[src/rtl/fetch_unit_pkg.sv]
// Shared constants and types for the instruction fetch unit.
package fetch_unit_pkg;

  // Fetch state machine encodings
  typedef enum logic {
    ST_RUN    = 1'b0,
    ST_HALTED = 1'b1
  } fetch_state_t;

  // Instruction buffer geometry
  localparam int IBUF_DEPTH = 2;
  localparam int IBUF_CNT_W = $clog2(IBUF_DEPTH + 1);
  localparam int IBUF_W     = 16;

  // Address fetched first after reset
  localparam logic [7:0] RESET_PC = 8'h00;

  // Transfer counter ceiling
  localparam logic [15:0] COUNT_MAX = 16'hFFFF;

endpackage

[src/rtl/fetch_unit_ibuf_2entry.sv]
// Two-deep {pc, word} instruction buffer. Entry 0 is always the head, so a
// pop shifts entry 1 down and a push writes the first free slot after that
// shift. Flush only clears the occupancy; stale data is never exposed as valid.
module ibuf_2entry
  import fetch_unit_pkg::*;
(
  input  logic                  clock,
  input  logic                  reset,
  input  logic                  i_push,
  input  logic [IBUF_W-1:0]     i_push_data,
  input  logic                  i_pop,
  input  logic                  i_flush,
  output logic [IBUF_W-1:0]     o_head,
  output logic [IBUF_CNT_W-1:0] o_count
);

  logic [IBUF_W-1:0]     r_entry [IBUF_DEPTH];
  logic [IBUF_W-1:0]     w_shift_src [IBUF_DEPTH];
  logic [IBUF_CNT_W-1:0] r_count;
  logic [IBUF_CNT_W-1:0] w_wr_idx;

  // Source each entry takes when the head is popped (last entry keeps its value)
  for (genvar gi = 0; gi < IBUF_DEPTH; gi++) begin : g_shift
    if (gi < IBUF_DEPTH - 1) begin : g_mid
      assign w_shift_src[gi] = r_entry[gi + 1];
    end else begin : g_last
      assign w_shift_src[gi] = r_entry[gi];
    end
  end

  // A push lands after the shift caused by a simultaneous pop
  assign w_wr_idx = r_count - {{(IBUF_CNT_W-1){1'b0}}, i_pop};

  // Entry storage: shift on pop, write tail on push
  always_ff @(posedge clock or posedge reset) begin
    if (reset) begin
      for (int i = 0; i < IBUF_DEPTH; i++) r_entry[i] <= '0;
    end else if (!i_flush) begin
      for (int i = 0; i < IBUF_DEPTH; i++) begin
        if (i_push && (w_wr_idx == IBUF_CNT_W'(i))) r_entry[i] <= i_push_data;
        else if (i_pop)                              r_entry[i] <= w_shift_src[i];
      end
    end
  end

  // Occupancy tracking; flush wins over push and pop
  always_ff @(posedge clock or posedge reset) begin
    if (reset)        r_count <= '0;
    else if (i_flush) r_count <= '0;
    else              r_count <= r_count + {{(IBUF_CNT_W-1){1'b0}}, i_push}
                                         - {{(IBUF_CNT_W-1){1'b0}}, i_pop};
  end

  assign o_head  = r_entry[0];
  assign o_count = r_count;

endmodule

[src/rtl/fetch_unit.sv]
// Instruction fetch unit: sequential PC, one-cycle memory response tracking,
// credit-based issue into a 2-entry buffer, run/halt control, transfer count.
module fetch_unit
  import fetch_unit_pkg::*;
(
  input  logic        clock,
  input  logic        reset,
  output logic [7:0]  imem_addr,
  output logic        imem_rd,
  input  logic [7:0]  imem_data,
  output logic        instr_valid,
  input  logic        instr_ready,
  output logic [7:0]  instr_out,
  output logic [7:0]  instr_pc,
  input  logic        redirect,
  input  logic [7:0]  redirect_pc,
  input  logic        halt,
  output logic        halted,
  output logic [15:0] fetch_count
);

  logic [7:0]            r_fetch_pc;
  logic                  r_pending;
  logic [7:0]            r_pending_pc;
  fetch_state_t          r_state;
  logic [15:0]           r_fetch_count;

  logic [IBUF_W-1:0]     w_head;
  logic [IBUF_CNT_W-1:0] w_occupancy;
  logic                  w_transfer;
  logic                  w_push;
  logic [2:0]            w_used;
  logic [2:0]            w_avail;
  logic                  w_issue;

  // Slots already spoken for versus slots available this cycle; a transfer
  // frees its slot on the same edge, so it counts as credit immediately.
  assign w_used     = {1'b0, w_occupancy} + {2'b00, r_pending};
  assign w_avail    = 3'(IBUF_DEPTH) + {2'b00, w_transfer};
  assign w_transfer = instr_valid && instr_ready;
  assign w_issue    = (r_state == ST_RUN) && !halt && !redirect && (w_avail > w_used);
  // A redirect discards the response that arrives on its edge
  assign w_push     = r_pending && !redirect;

  ibuf_2entry u_ibuf (
    .clock       (clock),
    .reset       (reset),
    .i_push      (w_push),
    .i_push_data ({r_pending_pc, imem_data}),
    .i_pop       (w_transfer),
    .i_flush     (redirect),
    .o_head      (w_head),
    .o_count     (w_occupancy)
  );

  // PC advance on issue, reload on redirect; track the single outstanding fetch
  always_ff @(posedge clock or posedge reset) begin
    if (reset) begin
      r_fetch_pc   <= RESET_PC;
      r_pending    <= 1'b0;
      r_pending_pc <= 8'h00;
    end else begin
      if (redirect)     r_fetch_pc <= redirect_pc;
      else if (w_issue) r_fetch_pc <= r_fetch_pc + 8'h01;
      // w_issue is already low during a redirect, which clears pending
      r_pending <= w_issue;
      if (w_issue) r_pending_pc <= r_fetch_pc;
    end
  end

  // Run/halt control; a redirect edge leaves the state untouched
  always_ff @(posedge clock or posedge reset) begin
    if (reset) begin
      r_state <= ST_RUN;
    end else if (!redirect) begin
      case (r_state)
        ST_RUN:    if (halt)  r_state <= ST_HALTED;
        ST_HALTED: if (!halt) r_state <= ST_RUN;
        default:              r_state <= ST_RUN;
      endcase
    end
  end

  // Saturating count of instructions handed to decode
  always_ff @(posedge clock or posedge reset) begin
    if (reset)                                       r_fetch_count <= 16'h0000;
    else if (w_transfer && r_fetch_count != COUNT_MAX) r_fetch_count <= r_fetch_count + 16'h0001;
  end

  assign imem_addr   = r_fetch_pc;
  assign imem_rd     = w_issue;
  assign instr_valid = (w_occupancy != '0);
  assign instr_out   = w_head[7:0];
  assign instr_pc    = w_head[15:8];
  assign halted      = (r_state == ST_HALTED) && !r_pending;
  assign fetch_count = r_fetch_count;

endmodule

[config.mk]
export PLATFORM = asap7
export DESIGN_NAME = fetch_unit
export DESIGN_NICKNAME = d
export VERILOG_FILES = /design/src/rtl/fetch_unit_pkg.sv /design/src/rtl/fetch_unit_ibuf_2entry.sv /design/src/rtl/fetch_unit.sv
export SDC_FILE = /design/constraint.sdc
export NUM_CORES = 1
export LEC_CHECK = 0
export BUFFER_PORTS_ARGS = -buffer_cell BUFx4_ASAP7_75t_R
export CORE_ASPECT_RATIO = 0.9
export CORE_UTILIZATION = 50
export CORNER = BC
export CTS_BUF_LIST = BUFx16f_ASAP7_75t_R
export CTS_CLUSTER_DIAMETER = 25
export DETAILED_ROUTE_END_ITERATION = 10
export PLACE_DENSITY = 0.73
export SLEW_MARGIN = 40
export SYNTH_ARGS = -nofsm -noshare
export SYNTH_HDL_FRONTEND = slang
export SYNTH_SLANG_ARGS = --single-unit
[constraint.sdc]
# times in ps, capacitances in fF
create_clock -name clock -period 390 [get_ports clock]
set_input_delay 58.5 -clock clock [delete_from_list [all_inputs] [get_ports clock]]
set_output_delay 58.5 -clock clock [all_outputs]
set_load 5 [all_outputs]
Word-level counts from Yosys, hierarchy flattened
Index checks and enable logic that the tools add are counted.
- multipliers: 0
- mux-type cells: 7
- add/sub/neg operators: 7
- shift operators: 0
- equality and inequality tests: 2
- order comparisons: 1
- bitwise gates (word level): 2
- div/mod/pow operators: 0
- reduce and logical (&&, ||, !) cells: 18
- operators by type and width (operator ; count):
    $mux 16 ; 3
    $add 16x1->16 const B ; 1
    $mux 8 ; 2
    $ne 16x16->1 const B ; 1
    $logic_and 1x1->1 ; 9
    $add 8x1->8 const B ; 1
    $reduce_bool 2->1 ; 3
    $reduce_and 2->1 ; 2
    $sub 2x1->2 ; 2
    $add 2x1->3 ; 1
    $add 2x1->3 const A ; 1
    $gt 3x3->1 ; 1
    $logic_not 1->1 ; 3
    $add 2x1->2 ; 1
    $eq 2x1->1 const B ; 1
    $logic_not 2->1 ; 1
    $mux 2 ; 1
    $not 1->1 ; 2
    $mux 1 ; 1
- input bits: 21
- latch bits: 0
- output and inout port bits: 43
- memory bits (writable): 0
- memory bits (read-only): 0
- memories: 0
- register bits: 68

Longest topological paths before layout
Gate-level depths: netlist of the first run.
- depth in word-level cells: 7
- mapped depth: 9

Modules after synthesis
Synthesis of the first run repeated with hierarchy kept, for this count alone.
- cells, all modules: 391
- area total of the unflattened synthesis: 56.935 µm²
- modules (own cells, without submodules) (module ; area an instance (µm²) ; times used ; cells each):
    ibuf_2entry ; 30.487 ; 1 ; 201
    fetch_unit ; 26.448 ; 1 ; 190

Worst setup path after synthesis of the first run
No wires, ideal clock.
- path type: input to output
- from: input port instr_ready
- to: output port imem_rd
- path buffers: 3
- stages on the path: 7
- path slack: 166.7 ps
- required time: 331.5 ps
- arrival time: 164.8 ps
- cell sequence: BUFx6f AND3x1 AOI211x1 OR2x2 BUFx6f INVx2 BUFx6f
- cells in the longest elaborated chain, start to end: 4
- RTL lines (item ; line ; text):
    start: declaration ; fetch_unit.sv:12 ; input logic instr_ready,
    $logic_and 1x1->1 ; fetch_unit.sv:40 ; assign w_transfer = instr_valid && instr_ready;
    $add 2x1->3 ; fetch_unit.sv:39 ; assign w_avail = 3'(IBUF_DEPTH) + {2'b00, w_transfer};
    $gt 3x3->1 ; fetch_unit.sv:41 ; assign w_issue = (r_state == ST_RUN) && !halt && !redirect && (w_avail > w_used);
    $logic_and 1x1->1 ; fetch_unit.sv:41 ;
    end: declaration ; fetch_unit.sv:9 ; output logic imem_rd,
Every way passes these cells.

Final worst setup path of the first run
- from: register r_pending
- to: output port imem_rd
- cells in the longest elaborated chain, start to end: 3
- RTL lines (item ; line ; text):
    start: declaration ; fetch_unit.sv:23 ; logic r_pending;
    start signal: assignment ; fetch_unit.sv:66 ; r_pending <= w_issue;
    $add 2x1->3 ; fetch_unit.sv:38 ; assign w_used = {1'b0, w_occupancy} + {2'b00, r_pending};
    $gt 3x3->1 ; fetch_unit.sv:41 ;
    $logic_and 1x1->1 ; fetch_unit.sv:41 ;
Every way passes these cells.

==> results of run 1 <==
-- layer usage --
layer  vias up  track usage
M7           -            0
M6           0            0
M5           0       0.0299
M4          40       0.0271
M3         171        0.143
M2        1903        0.176
M1        1357            -
-- flip-flops by register name (all words and copies together), names as in the netlist --
register        count
u_ibuf.o_count      2
r_state             1
u_ibuf.r_entry     16
fetch_count        16
u_ibuf.o_head      16
r_pending_pc        8
r_pending           1
imem_addr           8
-- layout make-up --
class | instances | area (µm²) | area share
clock inverters | 4 | 0.262 | 0.00400
well taps | 72 | 2.10 | 0.0320
repair buffers | 65 | 6.60 | 0.101
inverters | 58 | 2.58 | 0.0393
tie cells | 68 | 2.97 | 0.0453
clock buffers | 9 | 2.89 | 0.0440
flip-flops and latches | 68 | 25.8 | 0.392
multi-input cells | 214 | 22.5 | 0.343
-- power groups by stage --
stage	clock [mW]	combinational [mW]	sequential (mW)
2_1_floorplan	0	0.221	0.370
3_3_place_gp	0	0.276	0.378
3_5_place_dp	0	0.278	0.379
4_1_cts	0.328	0.279	0.375
5_1_grt	0.337	0.289	0.379
6_report	0.326	0.277	0.375
-- path summary, 6_finish.rpt --
check | start | end | slack, ps | cells after the start
min reg2reg | u_ibuf.o_head[0]$_DFFE_PP0P_ | u_ibuf.o_head[0]$_DFFE_PP0P_ | 39 | 1
min | u_ibuf.o_head[0]$_DFFE_PP0P_ | u_ibuf.o_head[0]$_DFFE_PP0P_ | 39 | 1
max | r_pending$_DFF_PP0_ | imem_rd | 91 | 5
min in group asynchronous | reset | u_ibuf.o_head[5]$_DFFE_PP0P_ | 59 | 2
max reg2reg | r_pending$_DFF_PP0_ | u_ibuf.o_head[3]$_DFFE_PP0P_ | 118 | 4
max in group asynchronous | reset | imem_addr[1]$_DFFE_PP0P_ | 298 | 2
-- cell families after synthesis --
family                 Yosys count  synth area share
AO/OA/AOI/OAI                   87             0.172
flip-flops                      68             0.481
buffers and inverters           92            0.0987
AND/OR/NAND/NOR                113             0.205
other                            1          0.000816
XOR/XNOR                        14            0.0427
-- synthesized netlist by cell type, drive strengths merged --
cell type,count
NAND2,19
OR2,6
AND2,32
OAI21,3
AND4,20
INV,58
NOR3,2
AND3,4
BUF,34
AND5,1
OA21,22
AO21,28
XNOR2,14
AO32,2
TIEHI,1
OR3,9
NAND3,1
OR4,7
AO222,2
AOI211,1
OA211,1
NOR2,9
AO221,1
OR5,3
AOI21,27
DFFASRHQN,68
-- cell usage in the layout (no fill, tap or decap), drive strengths merged --
master     instances
AO21              28
OA21              22
INV               62
AOI211             1
TIEHI             68
BUF               74
AND5               1
AO221              1
NAND3              1
OR4                7
AO222              2
OA211              1
AND2              32
OAI21              3
AND3               4
AOI21             27
AO32               2
DFFASRHQN         68
AND4              20
NAND2             19
OR2                6
OR5                3
NOR2               9
XNOR2             14
NOR3               2
OR3                9
-- worst register-to-register path, stage delays in order, from the launching register on --
cell         delay, ps
DFFASRHQNx1         58
NOR2x1              58
NAND3x2             61
AO21x1              70
AOI21x1             16
-- through the flow --
step                      utilization  area [µm²]  hold slack [ps]  setup WS (ps)
final                           0.623        65.7             39.2           90.5
after detailed placement        0.593        62.5             39.2            104
after global routing            0.623        65.7             40.4           82.2
after CTS                       0.623        65.7             39.7           89.5
after global placement          0.593        62.5             39.2            108
after floorplan                     -        56.5             37.6            167
==> metrics, run 1 <==
Cell Pwr Density=14,900 nW/µm²; largest area contributor in the netlist=DFFASRHQNx1; net switching power figure=roughly 310 µW; cts hold-fix bufs=0; RSZ-0062 raised after global routing=no; number of placed I/O pins=64; wire length on M2=between 300 and 400 µm; synthesis warning total=1; CTS H-tree lvls=3; via count=roughly 3,500; first-pass GRT wire length=1.51 mm; CTS sink cnt=68; DRT Wirelength=just under 900 µm; number of synthesized register bits=68; Total Power=around 980 µW; CP Max Fanout=16; PortBufs=63; total gr overflow=0; post-CTS setup buffers=0; core box area=106 µm²; non-filler cells, final=approximately 560; Logic pwr share=0.283; starting density of the core=0.508; Clock power frac=0.334; Rel. slew slack=0.519; library cells used by synthesis=35; drt initial violations=98; Crit path required time=roughly 330 ps; # fillers=between 600 and 700; highest metal used=M5; Clock Skew=3.17 ps; final worst-path cycle share=0.768; Sequential Power Share=0.383; vias per cell=6.22; CTS tree=done; Clock Root Buffer=BUFx16f; Seq/Total Area, Yosys=0.481; share of cells above drive strength 1=0.333; startpoint types=flop; Inst Count DP=about 550; die area=about 150 µm²; worst-path cell chain=OA21x2, AOI211x1, OR2x2, INVx2, BUFx4; Mapped Area=53.6 µm²; Achievable Freq=3.34 GHz; DRT antenna net count=0; largest net degree at the start of global routing=69; dpl hpwl=between 600 and 700 µm; diode count=0; Area contributors post-synth=DFFASRHQNx1 (48%), AOI21x1 (5.9%), AND2x2 (5.2%); status=finished clean; CTS resizes=0; CTS Buffer Depth=2; GPL Wtd Cong=approximately 0.52; Worst Hold Class=reg2reg; LEAKAGE=approximately 39 nW; M4 WL=79 µm; setup total negative slack=0 ps; Cell Rows=36; worst path bufs/invs=2; top-area cell type share of the netlist area=0.481; Slowest-stage cell, CP=DFFASRHQNx1; vias in the first global route=roughly 3,400; Sw Share=0.320; first-pass iteration count of the detailed router=3; drc violations=0; Final Slew Violations=0; CP Capture Type=output port; post-DR wirelength/cell=approximately 1.6 µm; Worst-Skew Late Latency=between 30 and 40 ps; Die H=around 12 µm; Syn Area/Cell=0.143 µm²; Worst IR Drop VDD=~5.8 mV; # setup viols final=0; Die Wd=about 13 µm; Data arrival, critical path=between 200 and 250 ps; clock slew at reported path FFs=8 ps; Worst Tran Pin Value=roughly 150 ps; final hold vios=0; M3 wire length=between 400 and 500 µm; crit-path max cell delay=59 ps; Max Cap Viol=0; nets=~510; crit path time final=approximately 300 ps; P&R area growth vs syn=22.5%; Synth Instances=between 300 and 400; Total GRT Usage=0.0759; Int Power=about 660 µW; CP top delay family=flip-flops; CP Class=reg2out; Inserted Clock Buffers=9
(Power assumes the default switching activity.)
==> run 2, diff against run 1 <==
Settings changed: PLACE_DENSITY 0.73 to 0.76.
Clock period 390 ps to 240 ps, I/O delays scaled along.
==> run 2 against run 1 <==
Net effect:
- via count is 2.9% higher
- cell area is 2.6% higher
- flip-flop and latch count stayed put
- critical endpoint unchanged
- sequential power is 57% higher
- largest cell class unchanged
- largest power group unchanged
- critical path type unchanged
==> metrics, run 2 (synthesis gave the netlist of run 1 again) <==
Clock Root Buffer=BUFx16f; Die H=11.8 µm (unchanged); Inserted Clock Buffers=9 (unchanged); startpoint types=flop; Crit path required time=204 ps (-128 ps); Int Power=1.10 mW (+66%); Worst-Skew Late Latency=37 ps (about the same); Die Wd=12.9 µm (unchanged); CTS H-tree lvls=3 (unchanged); Achievable Freq=about 4.3 GHz; drc violations=0 (unchanged); drt initial violations=142 (+45%); Hold Startpoint=imem_data[5]; # setup viols final=0 (unchanged); die area=153 µm² (unchanged); final worst-path cycle share=0.969; final worst setup slack=7.38 ps (-83.1 ps); Cell Rows=36 (unchanged); Total GRT Usage=0.0783 (+0.00247); M3 wire length=437 µm (+5.3%); Rel. slew slack=0.633 (+0.114); CTS Buffer Depth=2 (unchanged); Final Cell Area=67.4 µm² (+2.6%); cts hold-fix bufs=0 (unchanged); first-pass GRT wire length=1.56 mm (+3.1%); PortBufs=63 (unchanged); Logic pwr share=0.303 (+0.020); CP Max Fanout=12 (-4); Clock Skew=2.83 ps (-0.348 ps); Cell Pwr Density=24,200 nW/µm² (+62%); CP Capture Type=output port; vias in the first global route=3,431 (+1.9%); diode count=0 (unchanged); worst-path cell chain=AND3x1, AOI211x1, OR2x2, INVx2, BUFx4; status=finished clean; GPL Wtd Cong=0.538 (+2.8%); number of placed I/O pins=64 (unchanged); pre-CTS WS=21.4 ps (-82.5 ps); DRT antenna net count=0 (unchanged); setup total negative slack=0 ps (unchanged); clock slew at reported path FFs=8 ps (about the same); share of cells above drive strength 1=0.358 (+0.0251); R2R Path Start=fetch_count[10]$_DFFE_PP0P_; Clock power frac=0.335 (about the same); Slowest-stage cell, CP=DFFASRHQNx1; nets=521 (+3.2%); vias per cell=6.19 (-0.45%); crit path time final=around 230 ps; LEAKAGE=41.5 nW (+5.1%); Worst Hold Class=in2reg; largest net degree at the start of global routing=36 (-48%); RSZ-0062 raised after global routing=no; most frequent cells in the layout=DFFASRHQNx1 (68), TIEHIx1 (68), BUFx4 (63), INVx1 (56), AND2x2 (32); Data arrival, critical path=197 ps (-44 ps); net switching power figure=525 µW (+68%); dpl hpwl=676 µm (+0.70%); CP Class=reg2out; Worst Tran Pin Value=117 ps (-36.4 ps); Max Cap Viol=0 (unchanged); Worst IR Drop VDD=12.4 mV (+110%); final hold vios=0 (unchanged); # fillers=555 (-8.1%); post-DR wirelength/cell=1.61 µm (+0.49%); Cell Area, Placed=63.7 µm² (+1.8%); worst path bufs/invs=2 (unchanged); via count=3,573 (+2.9%); first-pass iteration count of the detailed router=3 (unchanged); DRT Wirelength=929 µm (+3.9%); Sw Share=0.323 (+0.00282); crit-path max cell delay=49 ps (-9 ps); Sequential Power Share=0.361 (-0.022); CP top delay family=simple AND/OR/NAND/NOR gates; total gr overflow=0 (unchanged); CP startpoint=u_ibuf.o_count[0]$_DFF_PP0_; P&R area growth vs syn=25.6%; CTS tree=done; Final Slew Violations=0 (unchanged); starting density of the core=0.508 (unchanged); CTS sink cnt=68 (unchanged); Total Power=1.63 mW (+66%); M4 WL=80 µm (+1.3%); wire length on M2=369 µm (+1.4%); core box area=106 µm² (unchanged)
==> run 2: cell types whose count changed in the layout (fill, tap and decap cells not counted), sizes merged <==
cell,before,now
BUF,74,90
INV,62,65
==> run 2: power by group through the flow <==
stage	clock, mW	sequential [mW]	combinational, mW
after floorplan	0	0.601	0.359
after global placement	0	0.595	0.486
after detailed placement	0	0.596	0.490
after CTS	0.549	0.589	0.496
after global routing	0.563	0.595	0.514
final	0.545	0.588	0.493
==> run 2: worst paths after layout <==
path,slack [ps],end,cells past startpoint
max in group asynchronous,143,fetch_count[2]$_DFFE_PP0P_,3
max,7,imem_rd,5
min,20,u_ibuf.r_entry[5]$_DFFE_PP0P_,2
min in group asynchronous,30,u_ibuf.r_entry[7]$_DFFE_PP0P_,2
min reg2reg,39,u_ibuf.o_head[5]$_DFFE_PP0P_,1
max reg2reg,18,fetch_count[3]$_DFFE_PP0P_,5
==> run 2: per-layer routing <==
layer | vias up | part of all wire | track usage
M5 | 0 | 0.045 | 0.0318
M4 | 48 | 0.086 | 0.0276
M2 | 1970 | 0.40 | 0.182
M7 | - | 0 | 0
M1 | 1392 | - | -
M3 | 163 | 0.47 | 0.147
M6 | 0 | 0 | 0
==> run 2: cell type report <==
type / count / area [µm²] / area share
flip-flops and latches: 68 / 25.8 / 0.383
well taps: 72 / 2.10 / 0.0312
inverters: 58 / 2.57 / 0.0381
multi-input cells: 214 / 22.5 / 0.334
clock buffers: 9 / 2.89 / 0.0429
clock inverters: 7 / 0.437 / 0.00649
repair buffers: 81 / 8.12 / 0.121
tie cells: 68 / 2.97 / 0.0442
==> run 2: worst register-to-register path: cells and delay by family, from the launching register on <==
family	cells	stage delay [ps]
compound gates	1	33
xor+xnor	1	15
flops	1	48
simple gates	3	110
==> run 2: per-stage QoR <==
step	util	std cells	hold slack, ps
6_report	0.638	577	20.2
5_1_grt	0.638	577	19.4
4_1_cts	0.638	577	20.0
3_5_place_dp	0.604	557	39.4
3_3_place_gp	0.604	557	38.5
2_1_floorplan	-	442	37.6
==> run 2: repair_timing <==
action / in CTS / in global routing
hold endpoints to repair: 0 / 0
gates resized for setup: 0 / 0
endpoints found under the setup margin: 1 / 0
setup buffers: 4 / 0
==> run 3, diff against run 2 <==
Settings changed: ABC_AREA from default to 1, PLACE_DENSITY 0.76 to 0.75.
==> run 3 against run 2 <==
Net effect:
- area after synthesis grew 8.4%
- fmax up 3.3%
- count of clock-buffer cells in the layout did not move
- via count rose by 4.5%
- sequential power rose by 7.7%
- worst hold slack lost 3.2 ps
- final cell count up 7.1%
==> metrics, run 3 <==
RR Endpoint=u_ibuf.r_entry[6]$_DFFE_PP0P_; Synth top cells by count=DFFASRHQNx1 (68), INVx1 (62), NAND2x1 (55); synthesis warning total=1 (unchanged); DRT Wirelength=943 µm (+1.5%); Max Cap Viol=0 (unchanged); Stages on worst setup path=5 (unchanged); number of placed I/O pins=64 (unchanged); largest area contributor in the netlist=DFFASRHQNx1; top-area cell type share of the netlist area=0.443 (-0.0374); Hold Startpoint=redirect_pc[4]; Syn Area/Cell=0.140 µm² (-2.3%); Crit path required time=204 ps (about the same); total gr overflow=0 (unchanged); final worst-path cycle share=0.938 (-0.0312); core box area=113 µm² (+6.9%); nets=560 (+7.5%); CTS Buffer Depth=2 (unchanged); Top FF cell, synth=DFFASRHQNx1; Data arrival, critical path=189 ps (-7 ps); final hold vios=0 (unchanged); setup total negative slack=0 ps (unchanged); number of synthesized register bits=68 (unchanged); Final Slew Violations=0 (unchanged); Worst IR Drop VDD=15.6 mV (+26%); Clock Root Buffer=BUFx16f; clock slew at reported path FFs=8 ps (about the same); Seq/Total Area, Yosys=0.443 (-0.0374); Worst Hold Class=in2reg; library cells used by synthesis=28 (-20%); # setup viols final=0 (unchanged); die area=163 µm² (+7.0%); worst-path cell chain=XOR2x2, OAI21x1, NAND2x2, INVx1, BUFx4; r2r setup slk=20 ps (+2 ps); vias per cell=6.04 (-2.5%); status=finished clean; DRT antenna net count=0 (unchanged); Area contributors post-synth=DFFASRHQNx1 (44%), AOI21x1 (9.0%), NAND2x1 (8.3%); drc violations=0 (unchanged); PortBufs=63 (unchanged); Cell Rows=37 (+2.8%); P&R area growth vs syn=23.4%; non-filler cells, final=618 (+7.1%); starting density of the core=0.516 (+0.00742); hold depth=3 (+1); first-pass iteration count of the detailed router=2 (-1); Worst-Skew Late Latency=38 ps (about the same); Cell Pwr Density=26,500 nW/µm² (+9.8%); most frequent cells in the layout=DFFASRHQNx1 (68), TIEHIx1 (68), BUFx4 (63), INVx1 (61), NAND2x1 (55); Achievable Freq=4.44 GHz (+3.3%); post-synthesis async set-or-reset flop share=1.00 (unchanged); dpl hpwl=731 µm (+8.1%); Rel. slew slack=0.750 (+0.117); CP top delay family=flip-flops; Mapped Area=58.1 µm² (+8.4%); CP Max Fanout=5 (-7); Slowest-stage cell, CP=DFFASRHQNx1; drt initial violations=79 (-44%); Synth Instances=416 (+11%); CTS sink cnt=68 (unchanged); crit path time final=225 ps (-7.49 ps); # fillers=610 (+9.9%); startpoint types=flop; CP Capture Type=output port; CP Class=reg2out; share of cells above drive strength 1=0.309 (-0.0496); Inserted Clock Buffers=9 (unchanged); largest net degree at the start of global routing=33 (-8.3%); Die Wd=13.4 µm (+3.5%); crit-path max cell delay=57 ps (+7 ps); LEAKAGE=40.5 nW (-2.3%); final worst setup slack=14.9 ps (+7.49 ps); worst r2r path cells=7 (+2); CTS resizes=0 (unchanged); Min Hold Slack=17.0 ps (-3.24 ps); Total GRT Usage=0.0757 (-0.00261); cell with the most instances after synthesis=DFFASRHQNx1; Die H=12.2 µm (+3.4%); Worst Tran Pin Value=79.9 ps (-37.5 ps); post-DR wirelength/cell=1.53 µm (-5.2%); R2R Path Start=u_ibuf.o_count[0]$_DFF_PP0_; worst path bufs/invs=2 (unchanged); vias in the first global route=3,504 (+2.1%); first-pass GRT wire length=1.63 mm (+4.5%); GPL Wtd Cong=0.523 (-2.8%); Clock Skew=3.10 ps (+0.272 ps); CTS tree=done; Inst Count DP=596 (+7.0%); RSZ-0062 raised after global routing=no; Hold EP=imem_addr[4]$_DFFE_PP0P_; diode count=0 (unchanged); pre-CTS WS=31.2 ps (+9.81 ps); via count=3,733 (+4.5%); CTS H-tree lvls=3 (unchanged)
## run 3: cell types whose count changed after synthesis, sizes merged, moves of 12 or more
cell	delta
OA21	+14
NOR2	+19
XNOR2	-13
AO21	-13
OAI21	+12
NAND2	+41
AND2	-21
AND4	-20
AOI21	+18
XOR2	+13
## run 3: routing by layer
metal	track usage	routed length, µm	vias to the layer above	share of wire
M1	-	-	1466	-
M2	0.174	365	2027	0.39
M4	0.0288	88	40	0.093
M3	0.145	452	200	0.48
M7	0	0	-	0
M6	0	0	0	0
M5	0.0265	37	0	0.039
## run 3: per-stage QoR
step	power (mW)	cell area [µm²]	utilization
2_1_floorplan	1.22	61.1	-
3_3_place_gp	1.34	67.8	0.601
3_5_place_dp	1.35	67.8	0.601
4_1_cts	1.91	71.5	0.634
5_1_grt	1.96	71.7	0.636
6_report	1.90	71.7	0.636
## run 3: worst register-to-register path, stage delays in order (launching register included)
cell and delay, ps:
DFFASRHQNx1 57, BUFx3 22, AND3x1 27, OA21x2 21
OAI21x1 9, BUFx6f 19, NAND2x1 33, OA21x2 18
## run 3: how the worst max path moves through the flow
stage,startpoint,end,slack [ps]
6_report,u_ibuf.o_count[0]$_DFF_PP0_,imem_rd,15
5_1_grt,u_ibuf.o_count[0]$_DFF_PP0_,imem_rd,7
4_1_cts,r_pending$_DFF_PP0_,imem_rd,3
3_5_place_dp,redirect,u_ibuf.o_head[4]$_DFFE_PP0P_,31
3_3_place_gp,redirect,u_ibuf.o_head[7]$_DFFE_PP0P_,33
2_1_floorplan,r_pending$_DFF_PP0_,u_ibuf.o_head[6]$_DFFE_PP0P_,34
## run 3: cell type report
class                      instances  area, µm²  share of cell area
tap                               74       2.16              0.0301
multi-input combinational        247       26.2               0.366
tie                               68       2.97              0.0415
timing repair buffer              80       8.21               0.114
inverter                          65       2.92              0.0407
sequential                        68       25.8               0.359
clock inverter                     7      0.539             0.00752
clock buffer                       9       2.89              0.0403
## run 3: repair_timing
action	CTS	global route
endpoints found under the setup margin	1	1
setup buffers	4	2
hold buffers	0	0
pin swaps	0	2
## run 3: power breakdown
part           leakage, nW  switching (mW)  total [mW]  internal [mW]
clock network         3.31           0.204       0.559          0.354
logic                 29.0           0.390       0.710          0.321
registers             8.17          0.0731       0.633          0.560
## run 3: cell families (layout without fill, tap and decap cells)
logic type / after synthesis / in the layout / share of synthesized area
AOI/OAI and AO/OA: 115 / 115 / 0.216
buffers and inverters: 100 / 161 / 0.104
DFF: 68 / 68 / 0.443
xor gates and xnor gates: 14 / 14 / 0.0386
and+or+nand+nor: 118 / 118 / 0.197
other: 1 / 68 / 0.000752
